### config.mk
export PLATFORM = asap7
export DESIGN_NAME = pb_i2c_arbiter
export DESIGN_NICKNAME = d
export VERILOG_FILES = /design/src/rtl/pb_i2c_arbiter.sv
export SDC_FILE = /design/constraint.sdc
export NUM_CORES = 1
export LEC_CHECK = 0
export BUFFER_PORTS_ARGS = -buffer_cell BUFx2_ASAP7_75t_R
export CORE_UTILIZATION = 36
export CORNER = TC
export CTS_BUF_LIST = BUFx4_ASAP7_75t_R BUFx8_ASAP7_75t_R BUFx16f_ASAP7_75t_R
export DETAILED_ROUTE_END_ITERATION = 8
export GPL_TIMING_DRIVEN = 0
export PLACE_DENSITY_LB_ADDON = 0.05
export SYNTH_ARGS = -nofsm -noshare
export SYNTH_HDL_FRONTEND = slang
export SYNTH_SLANG_ARGS = --single-unit
### constraint.sdc
# times in ps, capacitances in fF
create_clock -name clk -period 370 [get_ports clk]
set_input_delay 55.5 -clock clk [delete_from_list [all_inputs] [get_ports clk]]
set_output_delay 55.5 -clock clk [all_outputs]
set_load 2 [all_outputs]
### src/rtl/pb_i2c_arbiter.sv
// rtl/pb_i2c_arbiter.sv - shares the power-board I2C master between the CAM path and a periodic battery poller
module pb_i2c_arbiter #(
    parameter int unsigned POLL_SECS   = 16,
    parameter logic [3:0]  POLL_TYPE   = 4'd2,
    parameter logic [7:0]  POLL_ADDR   = 8'h59,
    parameter logic [7:0]  POLL_REG    = 8'h0A,
    parameter int unsigned TIMEOUT_CYC = 2**24
) (
    input  logic       clk,
    input  logic       n_reset,
    input  logic       sec_tick,
    input  logic       poll_en,
    input  logic       cam_start,
    input  logic [3:0] cam_type,
    input  logic [7:0] cam_arg0,
    input  logic [7:0] cam_arg1,
    input  logic [7:0] cam_pay0,
    input  logic [7:0] cam_pay1,
    output logic       cam_status,
    output logic [7:0] cam_rd_data0,
    output logic [7:0] cam_rd_data1,
    output logic       m_start,
    output logic [3:0] m_type,
    output logic [7:0] m_arg0,
    output logic [7:0] m_arg1,
    output logic [7:0] m_pay0,
    output logic [7:0] m_pay1,
    input  logic       m_status,
    input  logic [7:0] m_rd_data0,
    input  logic [7:0] m_rd_data1,
    output logic [7:0] bat_data0,
    output logic [7:0] bat_data1,
    output logic       bat_valid,
    output logic [7:0] poll_seq,
    output logic       timeout_err
);
    localparam int unsigned      WD_W      = $clog2(TIMEOUT_CYC + 1);
    localparam logic [WD_W-1:0]  WD_LAST   = WD_W'(TIMEOUT_CYC - 1);
    localparam logic [7:0]       SECS_LAST = 8'(POLL_SECS - 1);

    typedef enum logic [2:0] {IDLE, C_START, C_BUSY, P_START, P_BUSY} state_t;

    state_t          state_q, state_d;
    logic [7:0]      timer_q, timer_d;
    logic            pend_q, pend_d, pend_clr;
    logic            last_poll_q, last_poll_d;
    logic [WD_W-1:0] wd_q, wd_d;
    logic            m_start_q, m_start_d, cam_status_q, cam_status_d;
    logic [3:0]      m_type_q, m_type_d;
    logic [7:0]      m_arg0_q, m_arg0_d, m_arg1_q, m_arg1_d, m_pay0_q, m_pay0_d, m_pay1_q, m_pay1_d;
    logic [7:0]      cam_rd0_q, cam_rd0_d, cam_rd1_q, cam_rd1_d;
    logic [7:0]      bat0_q, bat0_d, bat1_q, bat1_d, seq_q, seq_d;
    logic            bat_valid_q, bat_valid_d, terr_q, terr_d;
    logic            grant_cam, grant_poll, is_cam;

    // Poll period timer; a period ending while a poll is still pending is simply absorbed.
    always_comb begin
        timer_d = timer_q;
        pend_d  = pend_q;
        if (!poll_en) begin
            timer_d = '0;
            pend_d  = 1'b0;
        end else begin
            if (pend_clr) pend_d = 1'b0;
            if (sec_tick) begin
                if (timer_q == SECS_LAST) begin
                    timer_d = '0;
                    pend_d  = 1'b1;
                end else begin
                    timer_d = timer_q + 8'd1;
                end
            end
        end
    end

    always_comb begin
        state_d      = state_q;
        last_poll_d  = last_poll_q;
        wd_d         = '0;
        m_start_d    = m_start_q;
        cam_status_d = cam_status_q;
        m_type_d     = m_type_q;
        m_arg0_d     = m_arg0_q;
        m_arg1_d     = m_arg1_q;
        m_pay0_d     = m_pay0_q;
        m_pay1_d     = m_pay1_q;
        cam_rd0_d    = cam_rd0_q;
        cam_rd1_d    = cam_rd1_q;
        bat0_d       = bat0_q;
        bat1_d       = bat1_q;
        bat_valid_d  = bat_valid_q;
        seq_d        = seq_q;
        terr_d       = terr_q;
        pend_clr     = 1'b0;
        grant_cam    = 1'b0;
        grant_poll   = 1'b0;
        is_cam       = (state_q == C_START) || (state_q == C_BUSY);

        case (state_q)
            IDLE: begin
                m_start_d    = 1'b0;
                cam_status_d = 1'b0;
                // Hold off one cycle after a timeout pulse so a still-asserted cam_start is not re-granted.
                if (!cam_status_q) begin
                    grant_cam  = cam_start && (!pend_q || last_poll_q);
                    grant_poll = pend_q && !grant_cam;
                end
                if (grant_cam) begin
                    state_d     = C_START;
                    m_start_d   = 1'b1;
                    last_poll_d = 1'b0;
                    m_type_d    = cam_type;
                    m_arg0_d    = cam_arg0;
                    m_arg1_d    = cam_arg1;
                    m_pay0_d    = cam_pay0;
                    m_pay1_d    = cam_pay1;
                end else if (grant_poll) begin
                    state_d     = P_START;
                    m_start_d   = 1'b1;
                    last_poll_d = 1'b1;
                    m_type_d    = POLL_TYPE;
                    m_arg0_d    = POLL_REG;
                    m_arg1_d    = POLL_ADDR;
                    m_pay0_d    = 8'h00;
                    m_pay1_d    = 8'h00;
                end
            end
            C_START, P_START, C_BUSY, P_BUSY: begin
                wd_d = wd_q + 1'b1;
                if (wd_q == WD_LAST) begin
                    state_d   = IDLE;
                    m_start_d = 1'b0;
                    terr_d    = 1'b1;
                    if (is_cam) cam_status_d = 1'b1;
                    else        pend_clr     = 1'b1;
                end else if ((state_q == C_START) || (state_q == P_START)) begin
                    if (m_status) begin
                        m_start_d = 1'b0;
                        state_d   = is_cam ? C_BUSY : P_BUSY;
                        if (is_cam) cam_status_d = 1'b1;
                    end
                end else if (!m_status) begin
                    state_d = IDLE;
                    if (is_cam) begin
                        cam_status_d = 1'b0;
                        cam_rd0_d    = m_rd_data0;
                        cam_rd1_d    = m_rd_data1;
                    end else begin
                        bat0_d      = m_rd_data0;
                        bat1_d      = m_rd_data1;
                        bat_valid_d = 1'b1;
                        seq_d       = seq_q + 8'd1;
                        pend_clr    = 1'b1;
                    end
                end
            end
            default: state_d = IDLE;
        endcase
    end

    always_ff @(posedge clk) begin
        if (!n_reset) begin
            state_q      <= IDLE;
            timer_q      <= '0;
            pend_q       <= 1'b0;
            last_poll_q  <= 1'b0;
            wd_q         <= '0;
            m_start_q    <= 1'b0;
            cam_status_q <= 1'b0;
            m_type_q     <= '0;
            m_arg0_q     <= '0;
            m_arg1_q     <= '0;
            m_pay0_q     <= '0;
            m_pay1_q     <= '0;
            cam_rd0_q    <= '0;
            cam_rd1_q    <= '0;
            bat0_q       <= '0;
            bat1_q       <= '0;
            bat_valid_q  <= 1'b0;
            seq_q        <= '0;
            terr_q       <= 1'b0;
        end else begin
            state_q      <= state_d;
            timer_q      <= timer_d;
            pend_q       <= pend_d;
            last_poll_q  <= last_poll_d;
            wd_q         <= wd_d;
            m_start_q    <= m_start_d;
            cam_status_q <= cam_status_d;
            m_type_q     <= m_type_d;
            m_arg0_q     <= m_arg0_d;
            m_arg1_q     <= m_arg1_d;
            m_pay0_q     <= m_pay0_d;
            m_pay1_q     <= m_pay1_d;
            cam_rd0_q    <= cam_rd0_d;
            cam_rd1_q    <= cam_rd1_d;
            bat0_q       <= bat0_d;
            bat1_q       <= bat1_d;
            bat_valid_q  <= bat_valid_d;
            seq_q        <= seq_d;
            terr_q       <= terr_d;
        end
    end

    assign m_start      = m_start_q;
    assign cam_status   = cam_status_q;
    assign m_type       = m_type_q;
    assign m_arg0       = m_arg0_q;
    assign m_arg1       = m_arg1_q;
    assign m_pay0       = m_pay0_q;
    assign m_pay1       = m_pay1_q;
    assign cam_rd_data0 = cam_rd0_q;
    assign cam_rd_data1 = cam_rd1_q;
    assign bat_data0    = bat0_q;
    assign bat_data1    = bat1_q;
    assign bat_valid    = bat_valid_q;
    assign poll_seq     = seq_q;
    assign timeout_err  = terr_q;
endmodule
==> summary.md <==
| Metric | Value |
|---|---|
| Outcome | `completed` |
| Largest net degree at the start of global routing | `17` |
| Worst Path Arrival | `436 ps` |
| Global-route wire length before repair | `2640 um` |
| Height of the chip | `16.5 um` |
| Avg Inst Size Synth | `0.128 um2` |
| Residual DRC | `0` |
| Area Growth Syn to Fin | `35.8%` |
| CTS buffer count | `17` |
| Vias in the first global route | `5,778` |
| Fin nets | `878` |
| Fill count | `1,085` |
| Crit Path Category | `flop to flop` |
| H-tree levels | `4` |
| RSZ-0062 raised after global routing | `false` |
| Post-DR wirelength/cell | `1.78 um` |
| Rows | `53` |
| Final Cycle Share | `93.7%` |
| Vias per cell | `6.19` |
| Worst Reg2Reg Path Length in Cells | `7` |
| Commonest non-fill, non-tap cell in the layout | `BUFx2` |
| Reg2reg setup slack | `23 ps` |
| FF+latch count, synth | `118` |
| Crit path top cell by count | `OR4x1` |
| Dpl ws | `27.4 ps` |
| Hold endpoint | `wd_q[8]$_SDFF_PN0_` |
| Hold path start | `n_reset` |
| Placed Cells incl. Taps | `831` |
| Detail Route Antenna Nets | `0` |
| I/O pin cnt | `138` |
| Detail Placement HPWL | `1230 um` |
| Slew at the pin closest to its max-slew limit | `104 ps` |
| Fin cells | `939` |
| GR Overflow Total | `0` |
| Hold path depth | `3` |
| M3 usage in global routing | `14.9%` |
| Final TNS setup | `0 ps` |
| Top delay family on crit path | `simple AND/OR/NAND/NOR gates` |
| Max Cap Viol | `0` |
| Hold Fails Final Rpt | `0` |
| Ys Warns | `1` |
| CP required | `459 ps` |
| LEAKAGE | `101 nW` |
| Crit path max fanout | `10` |
| Final slew viol count | `0` |
| Drt first pass iters | `3` |
| Critical Path Start Type | `flop` |
| M4 Use GR | `3.24%` |
| Post-Syn Instances | `588` |
| Worst Hold Class | `input pin to flop` |
| Initial core utilization | `36.5%` |
| Routed via count | `5,810` |
| Clock Skew | `7.73 ps` |
| Root cell of the clock tree | `BUFx4` |
| Final setup fails | `0` |
| Critical path's slowest cell | `DFFHQNx1` |
| CP Cell Sequence | `OR5x1, BUFx6f, OR4x1, OR4x1, OR2x2, XOR2x2, AND2x2` |
| Die Wd | `16.5 um` |
| Die area | `271 um2` |
| Max reg flops | `25` |
| Crit-path max cell delay | `69 ps` |
| Clock transition at path regs | `14 ps` |
| GRT Overall Usage | `7.59%` |
| Antenna Cells | `0` |
| Post-CTS sizing | `0` |
| WL final | `1670 um` |
| Worst IR drop on VDD | `5390 uV` |
| Worst R2R Start | `wd_q[0]$_SDFF_PN0_` |
| Unique masters post-synth | `31` |
| Mapped Area | `75.3 um2` |
| Placer Congestion | `0.540` |
| Buffers & Inverters on Critical Path | `1` |
| Syn nets | `646` |
| Final worst-path setup slack | `23.3 ps` |
| Busiest grt layer | `M2` |
| Relative slew slack | `67.5%` |
| Worst-Skew Late Latency | `106 ps` |
| R2r endpoint | `wd_q[23]$_SDFF_PN0_` |
| M2 track demand over resource | `17.1%` |
| Post-route minimum period | `347 ps` |
| CTS tree | `built` |
| CP endpoint kind | `flop` |
| Clk sink count | `118` |
| Core outline area | `206 um2` |
| Maximum operating frequency | `2.88 GHz` |
| Most frequent cells in the layout | `BUFx2 (239), DFFHQNx1 (118), INVx1 (91)` |
| Biggest register | `wd_q` |
| CTS Buffer Depth | `2` |
| PortBufs | `137` |
| Layout cell share with drive strength beyond 1 | `47.9%` |
| Final core occ | `49.6%` |
| Initial DRC Count | `90` |
| Power Density | `13,800 mW/mm2` |
| Sequential area share after synthesis | `45.7%` |
-- logic make-up (layout without fill, tap and decap cells) --
kind of cell	count (synthesis)	in the layout	synth area share [%]
AO/OA/AOI/OAI	109	109	15.9
XOR/XNOR	11	11	2.34
buffers and inverters	123	368	8.77
flip-flops	118	118	45.7
AND/OR/NAND/NOR	227	227	27.3
-- metal layers --
| metal | part of all wire, % | up-vias | wire length, um |
|---|---|---|---|
| M5 | 3.5 | 0 | 58 |
| M6 | 0 | 0 | 0 |
| M4 | 8.5 | 78 | 142 |
| M7 | 0 | - | 0 |
| M2 | 42 | 3031 | 702 |
| M3 | 46 | 277 | 767 |
| M1 | - | 2424 | - |
-- power by group --
part	leakage [nW]	switching, mW	internal (mW)
clock network	12.2	0.211	0.414
logic	62.9	0.164	0.153
registers	26.0	0.0202	0.449
-- tightest hold or removal path, cell delays in order --
cell	delay (ps)
BUFx2	21
AND2x2	28
AND3x1	17
-- layout make-up --
cell class	instances	area [um2]	area share, %
sequential	118	34.4	33.6
buffer	32	2.62	2.57
inverter	91	3.98	3.89
multi-input combinational	347	34.3	33.5
tap	106	3.09	3.02
clock inverter	10	1.49	1.45
clock buffer	22	6.84	6.69
timing repair buffer	213	15.5	15.2
-- Yosys cell counts (all sizes together) --
library cell / count / area share (%)
DFFHQN: 118 / 46
INV: 91 / 5.3
AND3: 61 / 7.1
NAND2: 56 / 6.5
OA211: 45 / 7.0
AND2: 41 / 4.8
AO21: 36 / 4.2
BUF: 32 / 3.5
OR3: 26 / 3.0
OR2: 12 / 1.4
OR4: 12 / 1.6
OAI21: 11 / 1.7
OA21: 8 / 1.1
AND4: 7 / 0.95
XOR2: 7 / 1.5
NOR2: 5 / 0.66
OR5: 4 / 0.62
XNOR2: 4 / 0.85
AO31: 2 / 0.62
AO32: 2 / 0.31
AOI221: 2 / 0.54
NAND3: 2 / 0.43
AO22: 1 / 0.17
AOI21: 1 / 0.15
NOR3: 1 / 0.21
OA33: 1 / 0.19
-- repair_timing --
action	4_1_cts	5_1_grt
hold buffers	71	5
hold endpoints to repair	78	8
setup buffers	0	0
-- worst max path at each step --
stage	from	to	slack [ps]	cells after the start
after floorplan	wd_q[0]$_SDFF_PN0_	wd_q[23]$_SDFF_PN0_	45	7
after global placement	wd_q[0]$_SDFF_PN0_	wd_q[23]$_SDFF_PN0_	30	7
after detailed placement	wd_q[0]$_SDFF_PN0_	wd_q[23]$_SDFF_PN0_	27	7
after CTS	wd_q[0]$_SDFF_PN0_	wd_q[23]$_SDFF_PN0_	25	7
after global routing	wd_q[0]$_SDFF_PN0_	cam_rd_data0[7]$_SDFFE_PN0P_	15	8
final	wd_q[0]$_SDFF_PN0_	wd_q[23]$_SDFF_PN0_	23	7
-- through the flow --
step	instance area (um2)	hold slack (ps)	power, mW
floorplan	75.3	51.7	0.707
global placement	88.4	53.9	0.784
detailed placement	88.4	54.2	0.785
CTS	102	0.0221	1.42
global route	102	2.53	1.45
finish	102	5.70	1.41
Power figures use the tool's default switching activity.
